===== src/rtl/rpn_input_conditioner.sv =====
// Button/switch front end for the RPN CPU: sync, debounce, sticky release flags, DINP source.
// Optional RPN_DINP_CAPTURE_EN: dinp snapshots the switches on the SMPL_BIT release instead of tracking them.
module rpn_input_conditioner #(
    parameter int          N_BTN     = 8,
    parameter logic [15:0] DB_CYCLES = 16'd50000,
    parameter int          SMPL_BIT  = 7
) (
    input  logic             clk,
    input  logic             reset,
    input  logic [N_BTN-1:0] btn_raw,
    input  logic [7:0]       sw_raw,
    input  logic [N_BTN-1:0] atc_clr,
    output logic [N_BTN-1:0] atc_flag,
    output logic [N_BTN-1:0] btn_level,
    output logic [7:0]       dinp
);

    localparam int             CW       = $clog2(DB_CYCLES) + 1;
    localparam logic [CW-1:0]  CNT_LAST = CW'(DB_CYCLES - 16'd1);

    typedef enum logic {
        ST_STABLE = 1'b0,
        ST_COUNT  = 1'b1
    } db_state_t;

    logic [N_BTN-1:0] r_btn_s1, r_btn_s2;
    logic [7:0]       r_sw_s1, r_sw_s2;
    logic [N_BTN-1:0] w_level;
    logic [N_BTN-1:0] r_level_d;
    logic [N_BTN-1:0] w_rel;
    logic [N_BTN-1:0] r_flag;
    logic [7:0]       r_dinp;

    always_ff @(posedge clk or negedge reset) begin
        if (!reset) begin
            r_btn_s1 <= '0;
            r_btn_s2 <= '0;
            r_sw_s1  <= '0;
            r_sw_s2  <= '0;
        end else begin
            r_btn_s1 <= btn_raw;
            r_btn_s2 <= r_btn_s1;
            r_sw_s1  <= sw_raw;
            r_sw_s2  <= r_sw_s1;
        end
    end

    for (genvar gi = 0; gi < N_BTN; gi++) begin : g_db
        db_state_t     r_state, w_state_nxt;
        logic [CW-1:0] r_cnt, w_cnt_nxt;
        logic          r_lvl, w_lvl_nxt;

        always_ff @(posedge clk or negedge reset) begin
            if (!reset) begin
                r_state <= ST_STABLE;
                r_cnt   <= '0;
                r_lvl   <= 1'b0;
            end else begin
                r_state <= w_state_nxt;
                r_cnt   <= w_cnt_nxt;
                r_lvl   <= w_lvl_nxt;
            end
        end

        // Toggle on the DB_CYCLES-th consecutive differing sample; counter stops at CNT_LAST.
        always_comb begin
            w_state_nxt = r_state;
            w_cnt_nxt   = r_cnt;
            w_lvl_nxt   = r_lvl;
            unique case (r_state)
                ST_STABLE: begin
                    if (r_btn_s2[gi] != r_lvl) begin
                        w_state_nxt = ST_COUNT;
                        w_cnt_nxt   = CW'(1);
                    end
                end
                ST_COUNT: begin
                    if (r_btn_s2[gi] == r_lvl) begin
                        w_state_nxt = ST_STABLE;
                        w_cnt_nxt   = '0;
                    end else if (r_cnt == CNT_LAST) begin
                        w_lvl_nxt   = ~r_lvl;
                        w_state_nxt = ST_STABLE;
                        w_cnt_nxt   = '0;
                    end else begin
                        w_cnt_nxt   = r_cnt + 1'b1;
                    end
                end
            endcase
        end

        assign w_level[gi] = r_lvl;
    end

    assign w_rel = r_level_d & ~w_level;

    always_ff @(posedge clk or negedge reset) begin
        if (!reset) begin
            r_level_d <= '0;
            r_flag    <= '0;
        end else begin
            r_level_d <= w_level;
            r_flag    <= (r_flag & ~atc_clr) | w_rel;
        end
    end

`ifdef RPN_DINP_CAPTURE_EN
    always_ff @(posedge clk or negedge reset) begin
        if (!reset) begin
            r_dinp <= '0;
        end else if (w_rel[SMPL_BIT]) begin
            r_dinp <= r_sw_s2;
        end
    end
`else
    always_ff @(posedge clk or negedge reset) begin
        if (!reset) begin
            r_dinp <= '0;
        end else begin
            r_dinp <= r_sw_s2;
        end
    end
`endif

    assign atc_flag  = r_flag;
    assign btn_level = w_level;
    assign dinp      = r_dinp;

endmodule


===== config.mk =====
export PLATFORM = asap7
export DESIGN_NAME = rpn_input_conditioner
export DESIGN_NICKNAME = d
export VERILOG_FILES = /design/src/rtl/rpn_input_conditioner.sv
export SDC_FILE = /design/constraint.sdc
export NUM_CORES = 1
export LEC_CHECK = 0
export ABC_AREA = 1
export BUFFER_PORTS_ARGS = -buffer_cell BUFx2_ASAP7_75t_R
export CAP_MARGIN = 25
export CELL_PAD_IN_SITES_DETAIL_PLACEMENT = 1
export CELL_PAD_IN_SITES_GLOBAL_PLACEMENT = 1
export CORE_UTILIZATION = 50
export CORNER = WC
export CTS_CLUSTER_SIZE = 28
export DETAILED_ROUTE_END_ITERATION = 10
export PLACE_DENSITY = 0.8
export SLEW_MARGIN = 40
export SYNTH_ARGS = -nofsm -noshare
export SYNTH_HDL_FRONTEND = slang
export SYNTH_SLANG_ARGS = --single-unit

===== constraint.sdc =====
# times in ps, capacitances in fF
create_clock -name clk -period 854 [get_ports clk]
set_input_delay 0 -clock clk [delete_from_list [all_inputs] [get_ports clk]]
set_output_delay 0 -clock clk [all_outputs]
set_load 5 [all_outputs]

### Word level (Yosys, flattened, before mapping)

Index checks and enable logic that the tools add are counted.

* add/sub/neg operators: 8
* multipliers: 0
* div/mod/pow operators: 0
* order comparisons: 0
* equality and inequality tests: 32
* shifts and indexed selects: 0
* mux-type cells: 64
* bitwise gates (word level): 29
* reduce and logical (&&, ||, !) cells: 8

Operators by type and width (count)
* $mux 17: 24
* $pmux 17 s2: 8
* $add 17x1->17 const B: 8
* $eq 17x16->1 const B: 8
* $mux 1: 24
* $not 1->1: 24
* $reduce_and 3->1: 8
* $and 8x8->8: 2
* $ne 2x2->1 const B: 8
* $not 8->8: 2
* $pmux 1 s2: 8
* $eq 1x1->1: 8
* $ne 1x1->1: 8
* $or 8x8->8: 1

* flip-flop bits (word level): 208
* latch bits: 0
* RAM bits: 0
* ROM bits: 0
* input bits: 26
* word-level logic and storage cells: 172
* memories: 0

### Logic depth before layout (Yosys ltp)

Gate-level depths: netlist of run 1.

* word-level depth: 4
* mapped depth: 9

### Worst setup path after synthesis of run 1

Ideal clock, no wire load.

* kind: reg-to-reg
* start: reg g_db[0].r_cnt[0]
* end: reg g_db[0].r_cnt[13]
* setup time: 35.7 ps
* data arrival time: 363.1 ps
* data required time: 818.3 ps
* path slack: 455.2 ps
* cell stages (with the launch flop): 9
* clock period less this slack: 398.8 ps
* cell sequence: DFFASRHQNx1 > NOR2x2 > NAND2x1 > NOR2x2 > NAND2x2 > INVx1 > NAND2x1 > XNOR2x2 > NOR2x1

* word-level cells in the longest chain between the ends: 4
* elaborated cells on any way between the ends: 5
* classes of those cells: add/sub: 1; eq/ne: 1; mux: 3

RTL lines
* start, declared: line 50 `logic [CW-1:0] r_cnt, w_cnt_nxt;`
* start signal, assigned: line 60 `r_cnt <= w_cnt_nxt;`
* $add 17x1->17 or $eq 17x16->1 (tied branches): line 86, 81
* $mux 17 *: line 81 `end else if (r_cnt == CNT_LAST) begin`
* $mux 17 *: line 78 `if (r_btn_s2[gi] == r_lvl) begin`
* $pmux 17 s2 *: line 70 `unique case (r_state)`

Every way passes the cells marked *; elsewhere a longest branch is shown, timed or not.
A chain may end at the register's enable or synchronous reset.

### Worst setup path in the final report of run 1

* start: reg g_db[2].r_cnt[0]
* end: reg g_db[2].r_cnt[1]

* word-level cells in the longest chain between the ends: 4
* elaborated cells on any way between the ends: 5
* classes of those cells: add/sub: 1; eq/ne: 1; mux: 3

RTL lines (line)
* start, declared: 50
* start signal, assigned: 60
* $add 17x1->17 or $eq 17x16->1 (tied branches): 86, 81
* $mux 17 *: 81
* $mux 17 *: 78
* $pmux 17 s2 *: 70

Marked as above.

==> results by group, run 1 <==
Critical path
  • Required time worst endpoint: 958 ps
  • CP Cell Sequence: NOR2x1 > NAND2x2 > NOR3x1 > AOI21x1 > INVx1 > OAI22x1
  • Crit-path max cell delay: 110 ps
  • Worst setup path category: register to register
  • Crit start category: register
  • Crit. End Element: register
  • Crit Path Max Fanout: 12
  • CP arrival: 594 ps
  • Slowest stage cell, crit path: DFFASRHQNx1

Logic synthesis
  • Synth warn: 1
  • Post-synth cell types: 35
  • Most common cell in the netlist: DFFASRHQNx1
  • Post-synth top area share: 0.455
  • Dominant cells by area after synthesis: DFFASRHQNx1 45%, NOR2x1 6.7%, XOR2x2 6.2%, NAND2x1 6.1%, OAI21x1 4.8%
  • Mapped Area: 173 µm²
  • Async SR Flop Fraction: 1.00
  • Yosys reg bits: 208
  • Prevailing post-synth register cell: DFFASRHQNx1
  • Sequential share of the synthesized area: 0.455
  • Post-Syn Instances: 1,161
  • Avg Inst Size Synth: 0.149 µm²
  • Synth top cells by count: 208 x DFFASRHQNx1, 158 x INVx1, 133 x NOR2x1
  • Synth area leader: DFFASRHQNx1

Drt
  • Drt total wl: 3380 µm
  • TritonRoute pass-1 iters: 3
  • Vias: 11,500
  • Initial DRC Count: 227
  • ANT nets after route: 0
  • DRC Markers: 0
  • Via-to-Cell Ratio: 6.55
  • Drt wl/cell: 1.93 µm

Placed design
  • DP Wirelength: 2220 µm
  • GPL Wtd Cong: 0.530
  • Post-Place Cells: 1,540
  • IO Port Bufs: 49

Clock network
  • Clk pin slew, worst setup/hold paths: 23 ps
  • Clock buffer count from CTS: 27
  • Root Buffer: BUFx4
  • Clk buf depth: 3
  • CTS tree: built
  • Worst-Skew Late Latency: 147 ps
  • Clock sinks: 208
  • H-tree depth: 1

Hold path
  • Tightest Hold Check Type: input pin to register

Floorplanning
  • Core area: 341 µm²
  • Row cnt: 68
  • Area of the die: 425 µm²
  • Die extent in x: 20.6 µm
  • IO Pins: 50
  • Die Ht: 20.6 µm
  • Initial core utilization: 0.508

STA
  • Final setup viols: 0
  • Final hold violation count: 0
  • Tmin final: 490 ps
  • RSZ-0062 raised after global routing: no
  • Setup TNS: 0 ps
  • Worst Skew: 12.0 ps
  • Slew @ Worst Pin: 175 ps
  • Final slew viol count: 0
  • Final hold slack: 13.3 ps
  • Period Utilization, post-route: 0.574
  • Slew headroom: 0.455
  • Fmax: 2.04 GHz

Global route
  • Pin count of the biggest net entering global routing: 85
  • Number of global-route vias before repair: 11,200
  • Total track usage: 0.0972
  • First-pass GRT wire length: 5570 µm
  • Grt total ovfl: 0

Pwr
  • Power Dens Cells: 1960 nW/µm²
  • Leakage: 2140 nW
  • Max rail drop VDD: 917 µV

Cells and area
  • Fin util: 0.615
  • # diodes: 0
  • Non-Filler Instances: 1,754
  • Area grow syn2layout: 21.0%
  • Layout Nets: 1,624
  • Share of layout cells above drive strength 1: 0.307

Flow run
  • MaxCap Viol Count: 0

Outcome
  • Status: finished clean
[area by class of cell]
cell class                      instances  area, µm²
Timing Repair Buffer                  224       18.0
Inverter                              172       7.83
Multi-Input combinational cell        757       84.5
Clock inverter                          3      0.219
Sequential cell                       208       78.8
Tap cell                              136       3.97
Tie cell                              208       9.10
Clock buffer                           46       7.22
Fill cell                            2493        131
[report_power, final]
part | switching, mW | internal (mW) | leakage, nW | total, mW
combinational | 0.0285 | 0.0207 | 1590 | 0.0508
sequential | 0.00629 | 0.145 | 414 | 0.152
clock | 0.0827 | 0.126 | 138 | 0.209
[through the flow]
| step | setup slack [ps] | total power [mW] | instance area, µm² |
|---|---|---|---|
| 2_1_floorplan | 455 | 0.183 | 182 |
| 4_1_cts | 360 | 0.412 | 208 |
| 3_5_place_dp | 373 | 0.194 | 189 |
| 3_3_place_gp | 379 | 0.193 | 188 |
| 5_1_grt | 334 | 0.427 | 210 |
| 6_report | 364 | 0.412 | 210 |
[sequential cells by signal, summed over array words and instances (netlist names)]
register / flops
g_db.r_state: 8
r_btn_s2: 8
atc_flag: 8
r_btn_s1: 8
r_sw_s2: 8
r_sw_s1: 8
g_db.r_lvl: 8
g_db.r_cnt: 136
r_level_d: 8
dinp: 8
[repair_timing]
item	4_1_cts	5_1_grt
endpoints found under the hold margin	138	9
setup buffers	0	0
hold buffers	157	4
[worst paths after layout]
| path | from | endpoint | slack [ps] | depth (start not counted) |
|---|---|---|---|---|
| min in group asynchronous | reset | g_db[1].r_cnt[0] | 18 | 7 |
| worst min-delay path | sw_raw[5] | r_sw_s1[5] | 13 | 7 |
| worst max register to register | g_db[2].r_cnt[0] | g_db[2].r_cnt[1] | 364 | 6 |
| worst min register to register | r_btn_s1[5] | r_btn_s2[5] | 61 | 1 |
| worst max-delay path | g_db[2].r_cnt[0] | g_db[2].r_cnt[1] | 364 | 6 |
| max in group asynchronous | reset | r_btn_s1[7] | 599 | 11 |
[metal layers]
metal	part of all wire	wire, µm	GRT usage	vias up
M6	0	0	0	0
M4	0.065	218	0.0163	66
M7	0	0	0	-
M5	0.021	72	0.0174	0
M1	-	-	-	4373
M2	0.38	1280	0.224	6623
M3	0.54	1810	0.214	424
[layout by cell type, fill, tap and decap left out, drive strengths merged]
master,netlist,final
BUF,23,270
DFFASRHQN,208,208
TIEHI,1,208
INV,172,175
NOR2,150,150
NAND2,139,139
OAI21,72,72
XOR2,67,67
AND2,53,53
OAI22,50,50
AND3,31,31
AO21,31,31
AO22,26,26
XNOR2,25,25
OR3,21,21
AOI21,19,19
NAND3,18,18
AND4,15,15
OR2,14,14
NOR3,10,10
OA21,10,10
OR4,4,4
AO31,1,1
AO32,1,1
[worst max-delay path: cells and delay by family (launching register included)]
| kind | cells | cell delay, ps |
|---|---|---|
| AOI/OAI and AO/OA | 2 | 121 |
| and+or+nand+nor | 3 | 132 |
| DFF | 1 | 110 |
| buffers and inverters | 1 | 82 |
[cell families after synthesis]
kind of cell / share of synthesized area
AND/OR/NAND/NOR: 0.255
AO/OA/AOI/OAI: 0.147
flip-flops: 0.455
buffers and inverters: 0.0573
XOR/XNOR: 0.0854
other: 0.000252
(Power assumes the default switching activity.)
==> inputs of run 2 (changes only) <==
==> constraint.sdc (replaced) <==
# times in ps, capacitances in fF
create_clock -name clk -period 515 [get_ports clk]
set_input_delay 0 -clock clk [delete_from_list [all_inputs] [get_ports clk]]
set_output_delay 0 -clock clk [all_outputs]
set_load 5 [all_outputs]
==> results by group, run 2 (synthesis gave the netlist of run 1 again) <==
Outcome
  • Status: finished clean

Drt
  • Via-to-Cell Ratio: 6.51 (-0.55%)
  • Drt total wl: 3340 µm (-1.2%)
  • Initial DRC Count: 144 (-37%)
  • DRC Markers: 0 (unchanged)
  • ANT nets after route: 0 (unchanged)
  • TritonRoute pass-1 iters: 4 (+1)
  • Vias: 11,400 (-0.95%)
  • Drt wl/cell: 1.91 µm (-0.82%)

Global route
  • Number of global-route vias before repair: 11,100 (-0.73%)
  • First-pass GRT wire length: 5550 µm (-0.48%)
  • Pin count of the biggest net entering global routing: 82 (-3.5%)
  • Total track usage: 0.0964 (-0.000845)
  • Grt total ovfl: 0 (unchanged)

Clock network
  • Clk pin slew, worst setup/hold paths: 22 ps (about the same)
  • Clock sinks: 208 (unchanged)
  • H-tree depth: 1 (unchanged)
  • Hold_buf cts: 155 (-1.3%)
  • Worst-Skew Late Latency: 143 ps (-5 ps)
  • Buffer count from post-CTS setup fixing: 0 (unchanged)
  • Clk buf depth: 3 (unchanged)
  • Root Buffer: BUFx4
  • Clock buffer count from CTS: 27 (unchanged)
  • CTS tree: built

Pwr
  • Sequential power share: 0.379 (+0.010)
  • Overall power: 665 µW (+61%)
  • Leakage: 2120 nW (-1.3%)
  • Comb pwr share: 0.120 (-0.003)
  • Power Dens Cells: 3190 nW/µm² (+63%)
  • Max rail drop VDD: 1650 µV (+80%)
  • Psw: 187 µW (+59%)
  • Sw frac: 0.281 (-0.00401)
  • Internal Pwr Total: 476 µW (+63%)
  • Clock power share: 0.501 (-0.007)

Floorplanning
  • Area of the die: 425 µm² (unchanged)
  • Core area: 341 µm² (unchanged)
  • Die Ht: 20.6 µm (unchanged)
  • IO Pins: 50 (unchanged)
  • Initial core utilization: 0.508 (unchanged)
  • Row cnt: 68 (unchanged)
  • Die extent in x: 20.6 µm (unchanged)

STA
  • Final setup viols: 0 (unchanged)
  • Slew headroom: 0.521 (+0.0661)
  • RSZ-0062 raised after global routing: no
  • Slew @ Worst Pin: 153 ps (-21.2 ps)
  • Tmin final: 431 ps (-59.3 ps)
  • Worst Skew: 10.5 ps (-1.51 ps)
  • Final hold violation count: 0 (unchanged)
  • Final slew viol count: 0 (unchanged)
  • Period Utilization, post-route: 0.837 (+0.263)
  • Setup TNS: 0 ps (unchanged)
  • Fmax: 2.32 GHz (+14%)

Cells and area
  • Share of layout cells above drive strength 1: 0.304 (-0.00301)
  • # diodes: 0 (unchanged)
  • Area grow syn2layout: 20.1%
  • Commonest non-fill, non-tap cell in the layout: BUFx2
  • Fillers: 2,466 (-1.1%)
  • Largest reg by FF count: g_db.r_cnt
  • Most frequent cells in the layout: 220 x BUFx2, 208 x DFFASRHQNx1, 208 x TIEHIx1, 158 x INVx1, 133 x NOR2x1
  • Post-route design area: 208 µm² (-0.72%)
  • Largest register FFs: 136 (unchanged)
  • Non-Filler Instances: 1,747 (-0.40%)
  • Fin util: 0.610 (-0.00445)
  • Layout Nets: 1,622 (-0.12%)

Placed design
  • Post-DP Area: 189 µm² (about the same)
  • GPL Wtd Cong: 0.537 (+1.3%)
  • Post-Place Cells: 1,547 (+0.45%)
  • IO Port Bufs: 49 (unchanged)
  • DP Wirelength: 2240 µm (+0.79%)

Critical path
  • Crit Path Max Fanout: 6 (-6)
  • CP arrival: 542 ps (-52 ps)
  • Required time worst endpoint: 626 ps (-332 ps)
  • Crit start category: register
  • Crit. End Element: register
  • Worst setup path category: register to register

Hold path
  • Tightest Hold Check Type: input pin to async pin

Flow run
  • MaxCap Viol Count: 0 (unchanged)
==> run 2: cell count changes in the layout (fill, tap and decap cells not counted), sizes merged <==
| cell | previous run | this run |
|---|---|---|
| INV | 175 | 172 |
| BUF | 270 | 266 |
==> run 2: path summary, 6_finish.rpt <==
path	end	depth (start not counted)	slack [ps]	startpoint
worst max-delay path	g_db[0].r_cnt[13]	8	84	g_db[0].r_cnt[5]
worst min-delay path	g_db[0].r_cnt[14]	6	12	reset
worst max register to register	g_db[0].r_cnt[13]	8	84	g_db[0].r_cnt[5]
worst min register to register	dinp[1]	1	64	r_sw_s2[1]
max in group asynchronous	g_db[2].r_cnt[16]	7	380	reset
min in group clk	atc_flag[3]	8	13	atc_clr[3]
==> run 2: final cells by class <==
class / count / area, µm² / share of cell area
multi-input cells: 757 / 84.5 / 0.406
well taps: 136 / 3.97 / 0.0190
flip-flops and latches: 208 / 78.8 / 0.379
clock buffers: 44 / 7.06 / 0.0339
tie cells: 208 / 9.10 / 0.0437
inverters: 172 / 7.83 / 0.0376
repair buffers: 222 / 16.8 / 0.0809
==> run 2: critical path: stages (launching register included) <==
cell and delay [ps]:
DFFASRHQNx1 128, NOR2x1 49, NAND2x1 36, NOR2x2 31
NAND2x2 39, INVx1 23, NAND2x1 21, XNOR2x2 56
NOR2x1 15
==> run 2: metal layers <==
layer | GRT usage | wire, µm
M2 | 0.229 | 1300
M3 | 0.208 | 1760
M4 | 0.0162 | 209
M5 | 0.0153 | 74
M6 | 0 | 0
M7 | 0 | 0
==> run 2: stage by stage <==
step / worst slack [ps] / hold WS [ps]
5_1_grt: 59.5 / 3.24
3_3_place_gp: 95.0 / 6.77
3_5_place_dp: 85.1 / 6.89
2_1_floorplan: 116 / -28.2
6_report: 83.9 / 11.9
4_1_cts: 81.8 / 0.0612
==> run 2: power groups by stage <==
stage               Clock [mW]  Sequential, mW  Combinational [mW]
floorplan                    0           0.256              0.0465
global placement             0           0.257              0.0621
detailed placement           0           0.257              0.0628
CTS                      0.339           0.252              0.0776
global route             0.352           0.253              0.0846
finish                   0.333           0.252              0.0797
==> inputs of run 3 (changes only) <==
==> constraint.sdc (replaced) <==
# times in ps, capacitances in fF
create_clock -name clk -period 410 [get_ports clk]
set_input_delay 0 -clock clk [delete_from_list [all_inputs] [get_ports clk]]
set_output_delay 0 -clock clk [all_outputs]
set_load 5 [all_outputs]
==> results by group, run 3 (synthesis gave the netlist of run 1 again) <==
Clock network
  • Clk buf depth: 3 (unchanged)
  • Clock buffer count from CTS: 28 (+3.7%)
  • H-tree depth: 1 (unchanged)
  • Clk pin slew, worst setup/hold paths: 23 ps (about the same)
  • Worst-Skew Late Latency: 148 ps (+5 ps)
  • CTS tree: built
  • Clock sinks: 208 (unchanged)
  • Root Buffer: BUFx4

STA
  • Period Utilization, post-route: 0.974 (+0.137)
  • RSZ-0062 raised after global routing: no
  • Final hold slack: 11.5 ps (-0.497 ps)
  • Slew @ Worst Pin: 110 ps (-43.7 ps)
  • Slew headroom: 0.657 (+0.137)
  • Setup TNS: 0 ps (unchanged)
  • Final slew viol count: 0 (unchanged)
  • Worst Skew: 13.9 ps (+3.37 ps)
  • Fmax: 2.50 GHz (+7.9%)
  • Worst setup margin: 10.6 ps (-73.3 ps)
  • Tmin final: 399 ps (-31.7 ps)
  • Final setup viols: 0 (unchanged)
  • Final hold violation count: 0 (unchanged)

Critical path
  • Crit. End Element: register
  • CP arrival: 513 ps (-29 ps)
  • R2R setup slack: 11 ps (-73 ps)
  • Worst reg2reg endpoint: g_db[1].r_cnt[16]
  • Crit Path Max Fanout: 4 (-2)
  • Slowest stage cell, crit path: DFFASRHQNx1
  • R2R Path Start: g_db[1].r_cnt[0]
  • CP Cell Sequence: NOR2x2 > NAND2x1 > NOR2x2 > NAND2x1 > NOR2x1 > XOR2x2 > OAI21x1
  • Required time worst endpoint: 524 ps (-102 ps)
  • Crit start category: register
  • Crit-path max cell delay: 102 ps (-26 ps)
  • Worst setup path category: register to register
  • R2R depth: 7 (-1)

Global route
  • Number of global-route vias before repair: 11,700 (+4.9%)
  • Total track usage: 0.100 (+0.00395)
  • First-pass GRT wire length: 5720 µm (+3.2%)
  • Pin count of the biggest net entering global routing: 83 (+1.2%)
  • Grt total ovfl: 0 (unchanged)

Hold path
  • Hold depth: 7
  • Hold EP: r_btn_s1[5]
  • Hold_sp: btn_raw[5]
  • Tightest Hold Check Type: input pin to register

Drt
  • Via-to-Cell Ratio: 6.30 (-3.3%)
  • ANT nets after route: 0 (unchanged)
  • Drt total wl: 3500 µm (+5.0%)
  • Vias: 11,600 (+2.4%)
  • Initial DRC Count: 181 (+26%)
  • DRC Markers: 0 (unchanged)
  • TritonRoute pass-1 iters: 4 (unchanged)
  • Drt wl/cell: 1.89 µm (-0.87%)

Cells and area
  • Largest register FFs: 136 (unchanged)
  • Area grow syn2layout: 25.3%
  • Layout Nets: 1,718 (+5.9%)
  • # diodes: 0 (unchanged)
  • Fillers: 2,569 (+4.2%)
  • Commonest non-fill, non-tap cell in the layout: BUFx2
  • Most frequent cells in the layout: 303 x BUFx2, 208 x DFFASRHQNx1, 208 x TIEHIx1, 157 x INVx1, 129 x NOR2x1
  • Largest reg by FF count: g_db.r_cnt
  • Share of layout cells above drive strength 1: 0.349 (+0.0447)

Floorplanning
  • IO Pins: 50 (unchanged)
  • Row cnt: 68 (unchanged)
  • Initial core utilization: 0.508 (unchanged)
  • Die Ht: 20.6 µm (unchanged)
  • Die extent in x: 20.6 µm (unchanged)
  • Core area: 341 µm² (unchanged)
  • Area of the die: 425 µm² (unchanged)

Outcome
  • Status: finished clean

Pwr
  • Overall power: 898 µW (+35%)
  • Leakage: 2290 nW (+8.1%)
  • Max rail drop VDD: 1760 µV (+6.7%)
  • Power Dens Cells: 4140 nW/µm² (+30%)

Placed design
  • GPL Wtd Cong: 0.551 (+2.6%)
  • Dpl ws: -2.03 ps (-87.1 ps)
  • DP Wirelength: 2320 µm (+3.7%)
  • IO Port Bufs: 49 (unchanged)

Flow run
  • MaxCap Viol Count: 0 (unchanged)
## run 3: cell types whose count changed in the layout (fill, tap and decap cells not counted), moves of 2 or more
| cell | delta |
|---|---|
| INVx3 | +4 |
| NOR2x2 | +4 |
| INVx4 | +2 |
| BUFx5 | -3 |
| BUFx3 | +5 |
| BUFx10 | +5 |
| BUFx6f | +6 |
| BUFx2 | +83 |
| NOR2x1 | -4 |
## run 3: how the worst max path moves through the flow
stage	start	endpoint	slack, ps
after global placement	g_db[5].r_cnt[1]	g_db[5].r_cnt[16]	8
after floorplan	g_db[0].r_cnt[0]	g_db[0].r_cnt[13]	11
after CTS	g_db[3].r_cnt[3]	g_db[3].r_cnt[14]	0.9
final	g_db[1].r_cnt[0]	g_db[1].r_cnt[16]	11
after global routing	g_db[5].r_cnt[1]	g_db[5].r_cnt[16]	0.3
after detailed placement	g_db[5].r_cnt[1]	g_db[5].r_cnt[16]	-2
## run 3: timing repair
item | 4_1_cts | 5_1_grt
setup endpoints to repair | 5 | 35
hold endpoints to repair | 232 | 7
gates cloned | 0 | 1
setup buffers | 1 | 15
hold buffers | 159 | 1
pin swaps | 0 | 6
## run 3: layout make-up
cell class | count | area, µm² | share of cell area
clock inverters | 6 | 0.496 | 0.00228
repair buffers | 316 | 24.3 | 0.112
multi-input cells | 757 | 84.8 | 0.390
flip-flops and latches | 208 | 78.8 | 0.363
inverters | 172 | 7.86 | 0.0362
clock buffers | 46 | 7.76 | 0.0357
tie cells | 208 | 9.10 | 0.0419
repair inverters | 1 | 0.0583 | 0.000269
well taps | 136 | 3.97 | 0.0183
## run 3: per-layer routing
layer	part of all wire	routed length [µm]	vias up	GRT usage
M7	0	0	-	0
M6	0	0	0	0
M5	0.019	68	0	0.0154
M4	0.060	210	65	0.0182
M3	0.55	1920	395	0.227
M2	0.37	1300	6622	0.224
M1	-	-	4564	-
## run 3: worst max-delay path, delay by kind of cell, from the launching register on
family | cells | cell delay [ps]
and+or+nand+nor | 5 | 195
DFF | 1 | 102
xor gates and xnor gates | 1 | 49
AOI/OAI and AO/OA | 1 | 17
## run 3: metrics by stage
step / instance area [µm²] / cells / utilization
after floorplan: 182 / 1368 / -
after global placement: 195 / 1619 / 0.571
after detailed placement: 195 / 1619 / 0.571
after CTS: 215 / 1831 / 0.630
after global routing: 217 / 1850 / 0.637
final: 217 / 1850 / 0.637
## run 3: report_power, final
part	switching, mW	leakage [nW]	internal (mW)	total (mW)
clock network	0.180	155	0.290	0.470
logic	0.0657	1720	0.0486	0.116
registers	0.00938	414	0.303	0.312
total	0.255	2290	0.641	0.898
